**src/rtl/led_pattern_gen.sv**
```systemverilog
// LED pattern generator for board bring-up and status display.
// A programmable prescaler produces a step tick; each tick advances the pattern
// register according to the selected mode (rotate left, rotate right, bounce,
// binary count). Mode changes and loads restart the pattern and the prescaler.
//
// Ports:
//   clk      - clock
//   rst      - asynchronous active-high reset
//   enable   - 1: prescaler runs; 0: prescaler and pattern frozen
//   mode     - 00 rotate left, 01 rotate right, 10 bounce, 11 binary count
//   div      - step period minus one (step every div+1 enabled cycles)
//   load     - synchronous preload strobe
//   load_val - preload value for the pattern
//   led      - pattern after polarity
//   step     - one-cycle pulse, high in the first cycle a new pattern is visible
//   wrap     - one-cycle pulse marking the end of a full pattern period
//   cnt_out  - current prescaler count
module led_pattern_gen #(
  parameter int unsigned      WIDTH      = 8,
  parameter int unsigned      PRESCALE_W = 24,
  parameter logic [WIDTH-1:0] INIT       = WIDTH'(1),
  parameter bit               ACTIVE_LOW = 1'b1
) (
  input  logic                  clk,
  input  logic                  rst,
  input  logic                  enable,
  input  logic [1:0]            mode,
  input  logic [PRESCALE_W-1:0] div,
  input  logic                  load,
  input  logic [WIDTH-1:0]      load_val,
  output logic [WIDTH-1:0]      led,
  output logic                  step,
  output logic                  wrap,
  output logic [PRESCALE_W-1:0] cnt_out
);

  localparam int unsigned PosW = $clog2(WIDTH);
  localparam logic [PosW-1:0] PosLast   = PosW'(WIDTH - 1);
  localparam logic [PosW-1:0] PosPenult = PosW'(WIDTH - 2);
  localparam logic [WIDTH-1:0] OneHot0  = WIDTH'(1);

  typedef enum logic [1:0] {ModeRotL, ModeRotR, ModeBounce, ModeCount} mode_e;
  typedef enum logic {DirUp, DirDown} dir_e;

  logic [PRESCALE_W-1:0] cnt_q;
  logic [WIDTH-1:0]      pat_q;
  logic [PosW-1:0]       pos_q;
  logic [PosW-1:0]       nsteps_q;
  dir_e                  dir_q;
  logic [1:0]            mode_q;
  logic                  step_q;
  logic                  wrap_q;

  // Next pattern state, applied only when a tick is taken.
  logic [WIDTH-1:0] pat_step;
  logic [PosW-1:0]  pos_step;
  logic [PosW-1:0]  nsteps_step;
  dir_e             dir_step;
  logic             wrap_step;
  logic             tick;

  // >= rather than == so lowering div below the current count ends the period
  // on the next enabled cycle instead of waiting for a counter wrap.
  assign tick = enable && (cnt_q >= div);

  always_comb begin
    pat_step    = pat_q;
    pos_step    = pos_q;
    nsteps_step = nsteps_q;
    dir_step    = dir_q;
    wrap_step   = 1'b0;
    unique case (mode_q)
      ModeRotL, ModeRotR: begin
        if (mode_q == ModeRotL) begin
          pat_step = {pat_q[WIDTH-2:0], pat_q[WIDTH-1]};
        end else begin
          pat_step = {pat_q[0], pat_q[WIDTH-1:1]};
        end
        if (nsteps_q == PosLast) begin
          nsteps_step = '0;
          wrap_step   = 1'b1;
        end else begin
          nsteps_step = nsteps_q + PosW'(1);
        end
      end
      ModeBounce: begin
        // Position is the source of truth; the pattern is always its one-hot.
        if (dir_q == DirUp) begin
          pos_step = pos_q + PosW'(1);
          if (pos_q == PosPenult) dir_step = DirDown;
        end else begin
          pos_step = pos_q - PosW'(1);
          if (pos_q == PosW'(1)) begin
            dir_step  = DirUp;
            wrap_step = 1'b1;
          end
        end
        pat_step = OneHot0 << pos_step;
      end
      ModeCount: begin
        pat_step  = pat_q + WIDTH'(1);
        wrap_step = &pat_q;
      end
      default: ;
    endcase
  end

  always_ff @(posedge clk or posedge rst) begin
    if (rst) begin
      cnt_q    <= '0;
      pat_q    <= INIT;
      pos_q    <= '0;
      nsteps_q <= '0;
      dir_q    <= DirUp;
      mode_q   <= ModeRotL;
      step_q   <= 1'b0;
      wrap_q   <= 1'b0;
    end else begin
      step_q <= 1'b0;
      wrap_q <= 1'b0;
      if (mode != mode_q) begin
        // Mode switch restarts from INIT regardless of enable.
        mode_q   <= mode;
        pat_q    <= INIT;
        pos_q    <= '0;
        nsteps_q <= '0;
        dir_q    <= DirUp;
        cnt_q    <= '0;
      end else if (load) begin
        pat_q    <= load_val;
        pos_q    <= '0;
        nsteps_q <= '0;
        dir_q    <= DirUp;
        cnt_q    <= '0;
      end else if (enable) begin
        if (tick) begin
          cnt_q    <= '0;
          pat_q    <= pat_step;
          pos_q    <= pos_step;
          nsteps_q <= nsteps_step;
          dir_q    <= dir_step;
          step_q   <= 1'b1;
          wrap_q   <= wrap_step;
        end else begin
          cnt_q <= cnt_q + PRESCALE_W'(1);
        end
      end
    end
  end

  assign led     = ACTIVE_LOW ? ~pat_q : pat_q;
  assign step    = step_q;
  assign wrap    = wrap_q;
  assign cnt_out = cnt_q;

endmodule
```
**config.mk**
```make
export PLATFORM = ihp-sg13g2
export DESIGN_NAME = led_pattern_gen
export DESIGN_NICKNAME = d
export VERILOG_FILES = /design/src/rtl/led_pattern_gen.sv
export SDC_FILE = /design/constraint.sdc
export NUM_CORES = 1
export LEC_CHECK = 0
export BUFFER_PORTS_ARGS = -buffer_cell sg13g2_buf_4
export CAP_MARGIN = 10
export CORE_ASPECT_RATIO = 1.5
export CORE_MARGIN = 25
export CORE_UTILIZATION = 25
export CTS_CLUSTER_DIAMETER = 30
export DETAILED_ROUTE_END_ITERATION = 16
export SLEW_MARGIN = 20
export SYNTH_ARGS = -nofsm -noshare
export SYNTH_HDL_FRONTEND = slang
export SYNTH_SLANG_ARGS = --single-unit
```
**constraint.sdc**
```tcl
create_clock -name clk -period 1.97 [get_ports clk]
set_clock_uncertainty 0.2 [all_clocks]
set_input_delay 0.0985 -clock clk [delete_from_list [all_inputs] [get_ports clk]]
set_output_delay 0.0985 -clock clk [all_outputs]
set_load 0.01 [all_outputs]
```
# == Yosys cells after proc, flatten, opt, wreduce, memory -nomap -nowiden ==
# Cells that the tools add are included.
# Widths: inputs -> output; s select.
# classes
n_eq_ne,7
bitwise,1
n_reduce_logical,11
shifts,1
add_sub_neg,5
mux,43
magnitude_cmp,1
# ops
op,n
$mux 24,4
$mux 8,5
$mux 3,13
$add 24x1->24 const B,1
$ge 24x24->1,1
$pmux 8 s3,1
$mux 1,19
$reduce_bool 3->1,4
$add 8x1->8 const B,1
$not 8->8,1
$reduce_and 8->1,1
$shl 1x3->8 const A,1
$add 3x1->3 const B,2
$eq 3x3->1 const B,2
$reduce_and 3->1,2
$eq 2x2->1 const B,2
$eq 3x1->1 const B,1
$pmux 1 s3,1
$sub 3x1->3 const B,1
$eq 2x1->1 const B,1
$logic_not 2->1,1
$ne 2x2->1,1
$reduce_and 2->1,1
$reduce_or 2->1,1
$logic_and 1x1->1,1
# word_totals
regBits,43
wordCells,77
in_bits,38
output_inout_bits,34

# == Longest topological paths before layout ==
# Gate-level depths: netlist of the first run.
# depth
ltp_word,9
depth_mapped,10

# == Worst setup path after synthesis of the first run ==
# OpenSTA, ideal clock, no wires.
# synth_path
path_kind,reg-to-reg
startpoint,reg cnt_q[14] (netlist: cnt_out[14])
endpoint,reg dir_q
path_buffers,1
arrival_ns,1.218
setup_ns,0.138
period_less_slack_ns,1.556
path_stages_with_launch,10
slack_ns,0.414
path_cell_list,dfrbpq_1 > buf_8 > xnor2_1 > nand4_1 > nor4_2 > o21ai_1 > a21o_2 > nand2_2 > nand4_1 > a221oi_1
# synth_between
elab_chain_len,4
# synth_rtl
element,line_no,source
start: declaration,45,logic [PRESCALE_W-1:0] cnt_q;
start signal: assignment,145,cnt_q <= cnt_q + PRESCALE_W'(1);
$ge 24x24->1,64,assign tick = enable && (cnt_q >= div);
$logic_and 1x1->1,64,
$reduce_bool 3->1 (no source line),n/a,
$reduce_and 3->1 (no source line),n/a,
end signal: assignment,114,dir_q <= DirUp;
end signal: assignment,127,dir_q <= DirUp;
end signal: assignment,133,dir_q <= DirUp;
end: declaration,49,dir_e dir_q;
# No other way between the ends.
# A chain may end at the register's enable or synchronous reset.

# == Worst setup path in the final report of the first run ==
# layout_path
startpoint,reg cnt_q[14] (netlist: cnt_out[14])
endpoint,reg pat_q[1]
# layout_between
elab_chain_len,4
# layout_rtl
element,line_no,source
$ge 24x24->1,64,
$logic_and 1x1->1,64,
$reduce_bool 3->1 (no source line),n/a,
$reduce_and 2->1 (no source line),n/a,
end signal: assignment,130,pat_q <= load_val;
end signal: assignment,138,pat_q <= pat_step;
end: declaration,46,logic [WIDTH-1:0] pat_q;
# No other way between the ends.

==> summary.md, run 1 <==
| Metric | Value |
|---|---|
| Outcome | `complete, no violations` |
| Post-synthesis cell type count | `34` |
| Max Root-Sink Buffers | `2` |
| CP endpoint kind | `flop` |
| Max_cap viols | `0` |
| CP delay by family, top | `simple AND/OR/NAND/NOR gates` |
| Routed length per instance | `28.2 um` |
| Syn Inst Count | `398` |
| Synthesized flop and latch total | `43` |
| Num CTS Buffers | `9` |
| Metal3 routed WL | `5.56 mm` |
| Bufs and invs on worst path | `1` |
| Root buffer cell | `buf_8` |
| Core area | `22200 um^2` |
| CTS tree | `done` |
| Fill cells | `1515` |
| Post-synth top flop | `dfrbpq_1` |
| GR Overflow Total | `0` |
| Worst flop-to-flop path startpoint | `cnt_out[14]$_DFFE_PP0P_` |
| Final Util | `0.318` |
| Chip height | `235 um` |
| Port Buf Inserts | `71` |
| Critical path cell sequence | `xnor2_1, nand4_1, nor4_2, o21ai_1, a21oi_1, nor2_2, buf_1, or3_1, nand3_1` |
| Final clock period utilization by the worst path | `0.907` |
| Tap Cells | `0` |
| Layout Cells excl Fill | `502` |
| Post-layout net count | `537` |
| Top cells by area, synth | `dfrbpq_1 (37%), nor2_1 (5.6%), xor2_1 (5.6%)` |
| WP data required | `1.82 ns` |
| Ratio of cells with drive above 1 in the final layout | `0.181` |
| Area leader, netlist | `dfrbpq_1` |
| Cell count after placement | `474` |
| Fmax | `0.560 GHz` |
| Final hold viol count | `0` |
| Die X | `173 um` |
| Final worst setup slack | `0.184 ns` |
| Max-fanout violation count | `0` |
| Max-slew violations | `0` |
| Clk slew on worst S/H paths | `0.03 ns` |
| Ys Warns | `1` |
| Clock latency at the later pin of the worst-skew pair | `0.18 ns` |
| Pin count of the biggest net entering global routing | `9` |
| Htree depth | `3` |
| Drt pass-1 iters | `4` |
| Worst hold path class | `in2async` |
| Post-route ant nets | `0` |
| Vias | `3118` |
| Post-DR vias/cell | `6.21` |
| N_diodes | `0` |
| Initial cell density of the core | `0.255` |
| Syn Area/Cell | `14.3 um^2` |
| Routed WL | `14.2 mm` |
| Initial antenna violation count | `0` |
| Crit-path slowest cell | `dfrbpq_1` |
| CP max FO | `8` |
| Area grow syn2layout | `24.5%` |
| DRT iter0 DRCs | `137` |
| Seq/Total Area, Yosys | `0.371` |
| Drc violations | `0` |
| Setup crit start | `cnt_out[14]$_DFFE_PP0P_` |
| Final worst path period need | `1.79 ns` |
| DRT Metal2 WL | `8.06 mm` |
| GP Congestion | `0.514` |
| Slew @ Worst Pin | `0.306 ns` |
| Clk sinks | `43` |
| Wire length on Metal4 | `534 um` |
| Endpoints failing setup | `0` |
| I/O pins | `72` |
| Post-DP HPWL | `11.7 mm` |
| Slew Limit Headroom | `0.878` |
| Critical Path AT | `1.64 ns` |
| Leakage | `978 nW` |
| Global-route wire length before repair | `21.8 mm` |
| Cell Rows | `48` |
| Die area | `40600 um^2` |
| Worst slack at placement | `0.142 ns` |
| Synth Net Count | `436` |
| Number of global-route vias before repair | `3161` |
| Classification of the worst setup path | `reg2reg` |
| Pwr per Cell Area | `282 nW/um^2` |
| Startpoint types | `flop` |
| Synth Cell Area | `5670 um^2` |
| Peak VDD IR | `0.00471 V` |
| GRT Total Usage | `0.0477` |
| Worst path max stage delay | `0.27 ns` |
| Top cell type's share of synthesized area | `0.371` |
registers in the layout (all words and copies together), names as in the netlist:
| name | flops |
|---|---|
| cnt_out | 24 |
| dir_q | 1 |
| mode_q | 2 |
| nsteps_q | 3 |
| pat_q | 8 |
| pos_q | 3 |
| step | 1 |
| wrap | 1 |
cell families (layout without fill, tap and decap cells):
kind of cell | count (synthesis) | after routing | share of synthesized area
buf+inv | 47 | 151 | 0.0729
xor+xnor | 38 | 38 | 0.0972
mux | 4 | 4 | 0.0128
flops | 43 | 43 | 0.371
simple gates | 199 | 199 | 0.323
compound gates | 67 | 67 | 0.123
per-layer routing:
metal,global-route usage,share of wire,up-vias
Metal4,0.00197,0.038,0
Metal2,0.133,0.57,1418
Metal1,-,-,1606
Metal5,0,0,-
Metal3,0.0646,0.39,94
cell usage in the layout (no fill, tap or decap), types with 3 or more instances in the layout:
cell type,n
and4_1,6
o21ai_1,27
and3_1,3
a21o_1,8
nand2_2,3
xnor2_1,16
mux2_1,4
buf_8,9
a22oi_1,7
xor2_1,22
and2_1,6
nor3_1,15
inv_1,28
nor2_1,44
or3_1,4
dlygate4sd3_1,10
dfrbpq_1,43
buf_1,31
nand3_1,26
nand4_1,13
nand2_1,27
nand2b_1,20
nor2b_1,15
a221oi_1,8
nand3b_1,5
a21oi_1,16
nor4_1,3
buf_4,71
where the power goes:
| group | internal, mW | total (mW) | switching [mW] |
|---|---|---|---|
| combinational | 0.0962 | 0.194 | 0.0975 |
| sequential | 1.20 | 1.21 | 0.0119 |
| clock | 0.343 | 0.590 | 0.245 |
through the flow:
stage,power [mW],setup TNS (ns),hold slack (ns),area [um^2]
after CTS,2.00,0,0.0111,7030
after global placement,1.40,0,-0.00260,6630
final,1.99,0,0.0133,7060
after floorplan,1.31,0,-0.0186,5670
after detailed placement,1.40,0,-0.00237,6630
after global routing,2.06,-0.00365,0.00989,7060
cell type report:
class | instances | area, um^2 | share of cell area
Clock buffer | 9 | 212 | 0.0301
Timing Repair Buffer | 114 | 1440 | 0.203
Sequential cell | 43 | 2110 | 0.298
Multi-Input combinational cell | 308 | 3150 | 0.447
Clock inverter | 5 | 27.2 | 0.00385
Inverter | 23 | 125 | 0.0177
what timing repair did:
action / CTS / global route
endpoints found under the setup margin: 0 / 24
resized for setup: 0 / 2
setup buffers: 0 / 4
hold endpoints to repair: 9 / 0
hold buffers: 10 / 0
Yosys cell counts (4+ instances only):
| cell | n |
|---|---|
| xor2_1 | 22 |
| o21ai_1 | 27 |
| nor2b_1 | 15 |
| a21o_1 | 8 |
| a221oi_1 | 8 |
| nand2_1 | 27 |
| xnor2_1 | 16 |
| buf_1 | 11 |
| buf_8 | 4 |
| and4_1 | 6 |
| buf_4 | 6 |
| a22oi_1 | 7 |
| nand4_1 | 13 |
| and2_1 | 6 |
| nor2_1 | 44 |
| nand3_1 | 26 |
| nand2b_1 | 20 |
| nor3_1 | 15 |
| inv_1 | 23 |
| nand3b_1 | 5 |
| a21oi_1 | 16 |
| dfrbpq_1 | 43 |
| mux2_1 | 4 |
| or3_1 | 4 |
path summary, 6_finish.rpt:
kind / endpoint / depth (start not counted) / slack (ns)
worst max register to register: pat_q[1]$_DFFE_PP0P_ / 9 / 0.18
min in group clk: pat_q[5]$_DFFE_PP0P_ / 4 / 0.03
max in group asynchronous: cnt_out[21]$_DFFE_PP0P_ / 4 / 1.02
worst min-delay path: cnt_out[1]$_DFFE_PP0P_ / 2 / 0.01
worst max-delay path: pat_q[1]$_DFFE_PP0P_ / 9 / 0.18
worst min register to register: cnt_out[23]$_DFFE_PP0P_ / 2 / 0.10
No activity file was read; power rests on OpenSTA's default activity.
==> run 2: changes to the inputs <==
GPL_TIMING_DRIVEN = 0   (was unset)
==> run 2 against run 1 <==
Combinational power rose by 7%. Sequential share of layout area fell by 0.97 points. Routed wire length rose by 0.71%. Global-route usage barely moved. Cell count rose by 3.4%. Die area did not move. Setup slack got worse by 0.046 ns. Via count rose by 2.9%. Non-clock buffer count rose by 17. Critical path depth rose by 1. Final area rose by 3.5%. Sequential power barely moved.
==> summary.md, run 2 (synthesis gave the netlist of run 1 again) <==
| Metric | Value |
|---|---|
| Max Root-Sink Buffers | `2 (unchanged)` |
| Cell Rows | `48 (unchanged)` |
| Post-DP HPWL | `11.9 mm (+1.5%)` |
| Drt pass-1 iters | `4 (unchanged)` |
| Most common cell after layout, fill and taps aside | `buf_4` |
| Layout Cells excl Fill | `519 (+3.4%)` |
| Critical Path AT | `1.66 ns (+0.02 ns)` |
| Endpoints failing setup | `0 (unchanged)` |
| FF+latch area | `2110 um^2 (+0.17%)` |
| Worst flop-to-flop path startpoint | `cnt_out[16]$_DFFE_PP0P_` |
| Drc violations | `0 (unchanged)` |
| RSZ-0062 raised after global routing | `true` |
| Final clock period utilization by the worst path | `0.930 (+0.0231)` |
| Global-route wire length before repair | `22.2 mm (+2.0%)` |
| Fill cells | `1497 (-1.2%)` |
| DRT Metal2 WL | `8.13 mm (+0.86%)` |
| Worst hold path class | `in2reg` |
| Post-route ant nets | `0 (unchanged)` |
| Peak VDD IR | `0.00540 V (+15%)` |
| Final hold viol count | `0 (unchanged)` |
| Flop2flop setup slack | `0.14 ns (-0.05 ns)` |
| Die area | `40600 um^2 (unchanged)` |
| Initial antenna violation count | `0 (unchanged)` |
| GP Congestion | `0.512 (-0.51%)` |
| N_diodes | `0 (unchanged)` |
| Routed WL | `14.3 mm (+0.71%)` |
| Slew Limit Headroom | `0.897 (+0.0188)` |
| I/O pins | `72 (unchanged)` |
| Cell count after placement | `489 (+3.2%)` |
| GRT Total Usage | `0.0479 (+0.000167)` |
| Clk slew on worst S/H paths | `0.03 ns (about the same)` |
| Vias | `3208 (+2.9%)` |
| Area of the multi-input gates | `3160 um^2 (+0.12%)` |
| Pwr per Cell Area | `272 nW/um^2 (-3.4%)` |
| Core area | `22200 um^2 (unchanged)` |
| Htree depth | `3 (unchanged)` |
| Tap Cells | `0 (unchanged)` |
| Classification of the worst setup path | `reg2reg` |
| Ratio of cells with drive above 1 in the final layout | `0.216 (+0.0345)` |
| Clock latency at the later pin of the worst-skew pair | `0.17 ns (about the same)` |
| WP data required | `1.80 ns (-0.02 ns)` |
| Hold_sp | `enable` |
| Number of global-route vias before repair | `3263 (+3.2%)` |
| CP max FO | `8 (unchanged)` |
| CP endpoint kind | `flop` |
| Post-layout net count | `554 (+3.2%)` |
| DRT iter0 DRCs | `187 (+36%)` |
| Port Buf Inserts | `70 (-1.4%)` |
| Post-DR vias/cell | `6.18 (-0.48%)` |
| Fin Setup TNS | `0 ns (unchanged)` |
| Clk sinks | `43 (unchanged)` |
| Max_cap viols | `0 (unchanged)` |
| Slew @ Worst Pin | `0.259 ns (-0.0471 ns)` |
| Startpoint types | `flop` |
| CTS tree | `done` |
| Most frequent cells in the layout | `buf_4 (78), nor2_1 (44), dfrbpq_1 (41), buf_1 (31), inv_1 (28)` |
| Area grow syn2layout | `28.9%` |
| Wire length on Metal4 | `329 um (-38%)` |
| Pin count of the biggest net entering global routing | `9 (unchanged)` |
| Chip height | `235 um (unchanged)` |
| Die X | `173 um (unchanged)` |
| Num CTS Buffers | `9 (unchanged)` |
| Final worst path period need | `1.83 ns (+0.0456 ns)` |
| GR Overflow Total | `0 (unchanged)` |
| Root buffer cell | `buf_8` |
| Setup crit start | `cnt_out[16]$_DFFE_PP0P_` |
| Leakage | `967 nW (-1.0%)` |
| Routed length per instance | `27.5 um (-2.6%)` |
| Fmax | `0.546 GHz (-2.5%)` |
| Max-slew violations | `0 (unchanged)` |
| Outcome | `complete, no violations` |
| Metal3 routed WL | `5.80 mm (+4.2%)` |
| Max reg flops | `24 (unchanged)` |
| Initial cell density of the core | `0.255 (unchanged)` |
| Max-fanout violation count | `0 (unchanged)` |
## run 2: cell count changes in the layout (fill, tap and decap cells not counted)
cell           delta
dlygate4sd3_1     -1
dfrbpq_1          -2
buf_8             +4
nand2_2           +1
nand2_1           -1
dfrbpq_2          +2
buf_2             +7
buf_4             +7
## run 2: final timing paths
| kind | endpoint | cells past startpoint |
|---|---|---|
| setup / recovery | dir_q$_DFFE_PP0P_ | 10 |
| hold / removal | cnt_out[16]$_DFFE_PP0P_ | 4 |
| setup reg to reg | dir_q$_DFFE_PP0P_ | 10 |
| hold reg to reg | nsteps_q[0]$_DFFE_PP0P_ | 2 |
| max in group asynchronous | cnt_out[1]$_DFFE_PP0P_ | 5 |
| min in group asynchronous | pat_q[6]$_DFFE_PP0P_ | 3 |
## run 2: repair_timing
action	CTS	global route
pin swaps	1	6
endpoints found under the hold margin	8	0
hold buffers	9	0
resized for setup	3	6
setup buffers	0	7
endpoints found under the setup margin	13	31
## run 2: metal layers
layer	GRT usage	up-vias	part of all wire
Metal3	0.0680	72	0.41
Metal2	0.131	1493	0.57
Metal5	0	-	0
Metal1	-	1643	-
Metal4	0	0	0.023
## run 2: stage by stage
step / cell area, um^2 / utilization / hold WS (ns) / total power, mW / setup slack, ns
after CTS: 7230 / 0.326 / 0.0230 / 2.01 / 0.00931
after global routing: 7310 / 0.329 / 0.0562 / 2.06 / -0.0345
final: 7310 / 0.329 / 0.0353 / 1.99 / 0.138
after global placement: 6690 / 0.301 / 0.0525 / 1.40 / 0.164
after detailed placement: 6840 / 0.308 / 0.0562 / 1.41 / -0.0445
after floorplan: 5670 / - / -0.0186 / 1.31 / 0.414
## run 2: layout make-up
type                    count  area share
clock inverters             5     0.00372
clock buffers               9      0.0290
inverters                  23      0.0171
repair buffers            107       0.190
flip-flops and latches     43       0.289
multi-input cells         308       0.432
plain buffers              24      0.0395
## run 2: worst max-delay path, stage by stage, from the launching register on
cell and delay, ns:
dfrbpq_1 0.23, inv_1 0.13, o21ai_1 0.11, nor4_1 0.16, nand3b_1 0.12, buf_4 0.10, a21o_2 0.16, nand2_2 0.05
buf_4 0.12, nand4_1 0.14, a221oi_1 0.16
## run 2: power by group
group / internal [mW] / switching [mW]
sequential: 1.20 / 0.00975
clock: 0.343 / 0.234
combinational: 0.105 / 0.102
==> run 3: changes to the inputs <==
CTS_BUF_LIST = sg13g2_buf_2   (was unset)
==> run 3 against run 2 <==
Utilization decreased by 0.39 points. First-iteration DRC count increased by 1.6%. Clock-buffer cell count unchanged. Sequential power about the same. Via count increased by 0.53%. Final area decreased by 1.2%. Critical path depth decreased by 1. Routed wire length increased by 0.16%. Total power decreased by 15%. Critical path type unchanged. Largest cell class unchanged. Largest power group unchanged. Highest routed layer unchanged.
==> summary.md, run 3 (synthesis gave the netlist of run 1 again) <==
| Metric | Value |
|---|---|
| Worst slack at placement | `-0.0445 ns (unchanged)` |
| Setup crit start | `cnt_out[10]$_DFFE_PP0P_` |
| Pin count of the biggest net entering global routing | `9 (unchanged)` |
| Final clock period utilization by the worst path | `0.927 (-0.00267)` |
| Die X | `173 um (unchanged)` |
| Slew @ Worst Pin | `0.250 ns (-0.00913 ns)` |
| Flop2flop setup slack | `0.14 ns (about the same)` |
| Leakage | `970 nW (+0.21%)` |
| GP Congestion | `0.512 (unchanged)` |
| Crit-path slowest cell | `dfrbpq_1` |
| Critical path cell sequence | `nor2b_1, or4_1, nor4_2, o21ai_1, a21o_2, nand2_2, buf_4, nand4_1, a221oi_1` |
| Vias | `3225 (+0.53%)` |
| Pwr per Cell Area | `235 nW/um^2 (-14%)` |
| Post-DP HPWL | `11.9 mm (unchanged)` |
| Post-placement cell area | `6840 um^2 (unchanged)` |
| Peak VDD IR | `0.00391 V (-28%)` |
| Final worst path period need | `1.83 ns (-0.00525 ns)` |
| I/O pins | `72 (unchanged)` |
| Max-slew violations | `0 (unchanged)` |
| DRT Metal2 WL | `8.10 mm (-0.45%)` |
| Ratio of cells with drive above 1 in the final layout | `0.218 (+0.00259)` |
| Chip height | `235 um (unchanged)` |
| Post-DR vias/cell | `6.18 (about the same)` |
| Crit. path cell count | `9 (-1)` |
| CTS tree | `done` |
| Fill cells | `1501 (+0.27%)` |
| Reg2reg path depth | `9 (-1)` |
| Clock latency at the later pin of the worst-skew pair | `0.26 ns (+0.09 ns)` |
| CP Capture Point | `dir_q$_DFFE_PP0P_` |
| Final worst setup slack | `0.143 ns (+0.00525 ns)` |
| Routed length per instance | `27.4 um (-0.41%)` |
| Clk slew on worst S/H paths | `0.07 ns (+0.04 ns)` |
| Fin Setup TNS | `0 ns (unchanged)` |
| Max_cap viols | `0 (unchanged)` |
| Endpoints failing setup | `0 (unchanged)` |
| Metal3 routed WL | `5.74 mm (-1.0%)` |
| Critical Path AT | `1.74 ns (+0.08 ns)` |
| Classification of the worst setup path | `reg2reg` |
| Core area | `22200 um^2 (unchanged)` |
| WHS | `0.0104 ns (-0.0249 ns)` |
| Port Buf Inserts | `70 (unchanged)` |
| Worst path max stage delay | `0.25 ns (+0.02 ns)` |
| Cell Rows | `48 (unchanged)` |
| Worst flop-to-flop path startpoint | `cnt_out[10]$_DFFE_PP0P_` |
| DRT iter0 DRCs | `190 (+1.6%)` |
| Root buffer cell | `buf_2` |
| Post-layout net count | `557 (+0.54%)` |
| Most frequent cells in the layout | `buf_4 (78), nor2_1 (44), dfrbpq_1 (37), buf_1 (34), inv_1 (28)` |
| Num CTS Buffers | `9 (unchanged)` |
| Die area | `40600 um^2 (unchanged)` |
| Post-route ant nets | `0 (unchanged)` |
| Number of global-route vias before repair | `3278 (+0.46%)` |
| Initial antenna violation count | `0 (unchanged)` |
| GR Overflow Total | `0 (unchanged)` |
| Drt pass-1 iters | `4 (unchanged)` |
| Clk sinks | `43 (unchanged)` |
| Most common cell after layout, fill and taps aside | `buf_4` |
| GRT Total Usage | `0.0477 (-0.000191)` |
| Wire length on Metal4 | `449 um (+36%)` |
| Max Root-Sink Buffers | `2 (unchanged)` |
| Fmax | `0.547 GHz (+0.29%)` |
| Worst hold path class | `in2async` |
| Tap Cells | `0 (unchanged)` |
| Max-fanout violation count | `0 (unchanged)` |
| Final hold viol count | `0 (unchanged)` |
| Initial cell density of the core | `0.255 (unchanged)` |
| Global-route wire length before repair | `22.2 mm (about the same)` |
| Area grow syn2layout | `27.3%` |
| Startpoint types | `flop` |
| N_diodes | `0 (unchanged)` |
| CP max FO | `8 (unchanged)` |
| CP delay by family, top | `simple AND/OR/NAND/NOR gates` |
| Drc violations | `0 (unchanged)` |
| Htree depth | `3 (unchanged)` |
| Worst R2R End | `dir_q$_DFFE_PP0P_` |
| Routed WL | `14.3 mm (+0.16%)` |
| Max reg flops | `24 (unchanged)` |
| Bufs and invs on worst path | `1 (-2)` |
| Outcome | `complete, no violations` |
| CP endpoint kind | `flop` |
| Slew Limit Headroom | `0.900 (+0.00364)` |
| WP data required | `1.89 ns (+0.09 ns)` |
| Post-route cell area | `7220 um^2 (-1.2%)` |
-- run 3: what timing repair did --
| item | CTS | global route |
|---|---|---|
| endpoints found under the setup margin | 19 | 30 |
| resized for setup | 3 | 8 |
| endpoints found under the hold margin | 14 | 0 |
| setup buffers | 1 | 7 |
| hold buffers | 11 | 0 |
| pin swaps | 0 | 9 |
| gates cloned | 0 | 0 |
-- run 3: tightest hold or removal path: cells and delay by family --
kind	cells	cell delay, ns
buffers and inverters	3	0.24
-- run 3: metal layers --
layer   share of wire  GRT usage  up-vias
Metal1              -          -     1647
Metal2           0.57      0.131     1486
Metal3           0.40     0.0674       92
Metal4          0.031          0        0
Metal5              0          0        -
-- run 3: final cells by class --
class	count	area [um^2]	share of cell area
multi-input combinational	308	3160	0.437
sequential	43	2120	0.293
timing repair buffer	110	1430	0.198
buffer	24	288	0.0399
inverter	23	125	0.0173
clock buffer	9	81.6	0.0113
clock inverter	5	27.2	0.00377
-- run 3: how the worst min path moves through the flow --
stage / from / to / depth (start not counted)
after global placement: mode[1] / mode_q[1]$_DFFE_PP0P_ / 2
final: rst / pat_q[6]$_DFFE_PP0P_ / 3
after floorplan: mode[0] / mode_q[0]$_DFFE_PP0P_ / 1
after detailed placement: mode[0] / mode_q[0]$_DFFE_PP0P_ / 2
after global routing: rst / pat_q[6]$_DFFE_PP0P_ / 3
after CTS: rst / pat_q[6]$_DFFE_PP0P_ / 3
-- run 3: report_power, final --
part	total (mW)	switching (mW)	internal, mW
clock	0.296	0.197	0.0981
sequential	1.19	0.00983	1.18
combinational	0.209	0.103	0.106
-- run 3: per-stage QoR --
step                      instances  utilization  power [mW]
after floorplan                 398            -        1.31
after global placement          468        0.301        1.40
after detailed placement        489        0.308        1.41
after CTS                       515        0.322        1.71
after global routing            522        0.325        1.77
final                           522        0.325        1.70
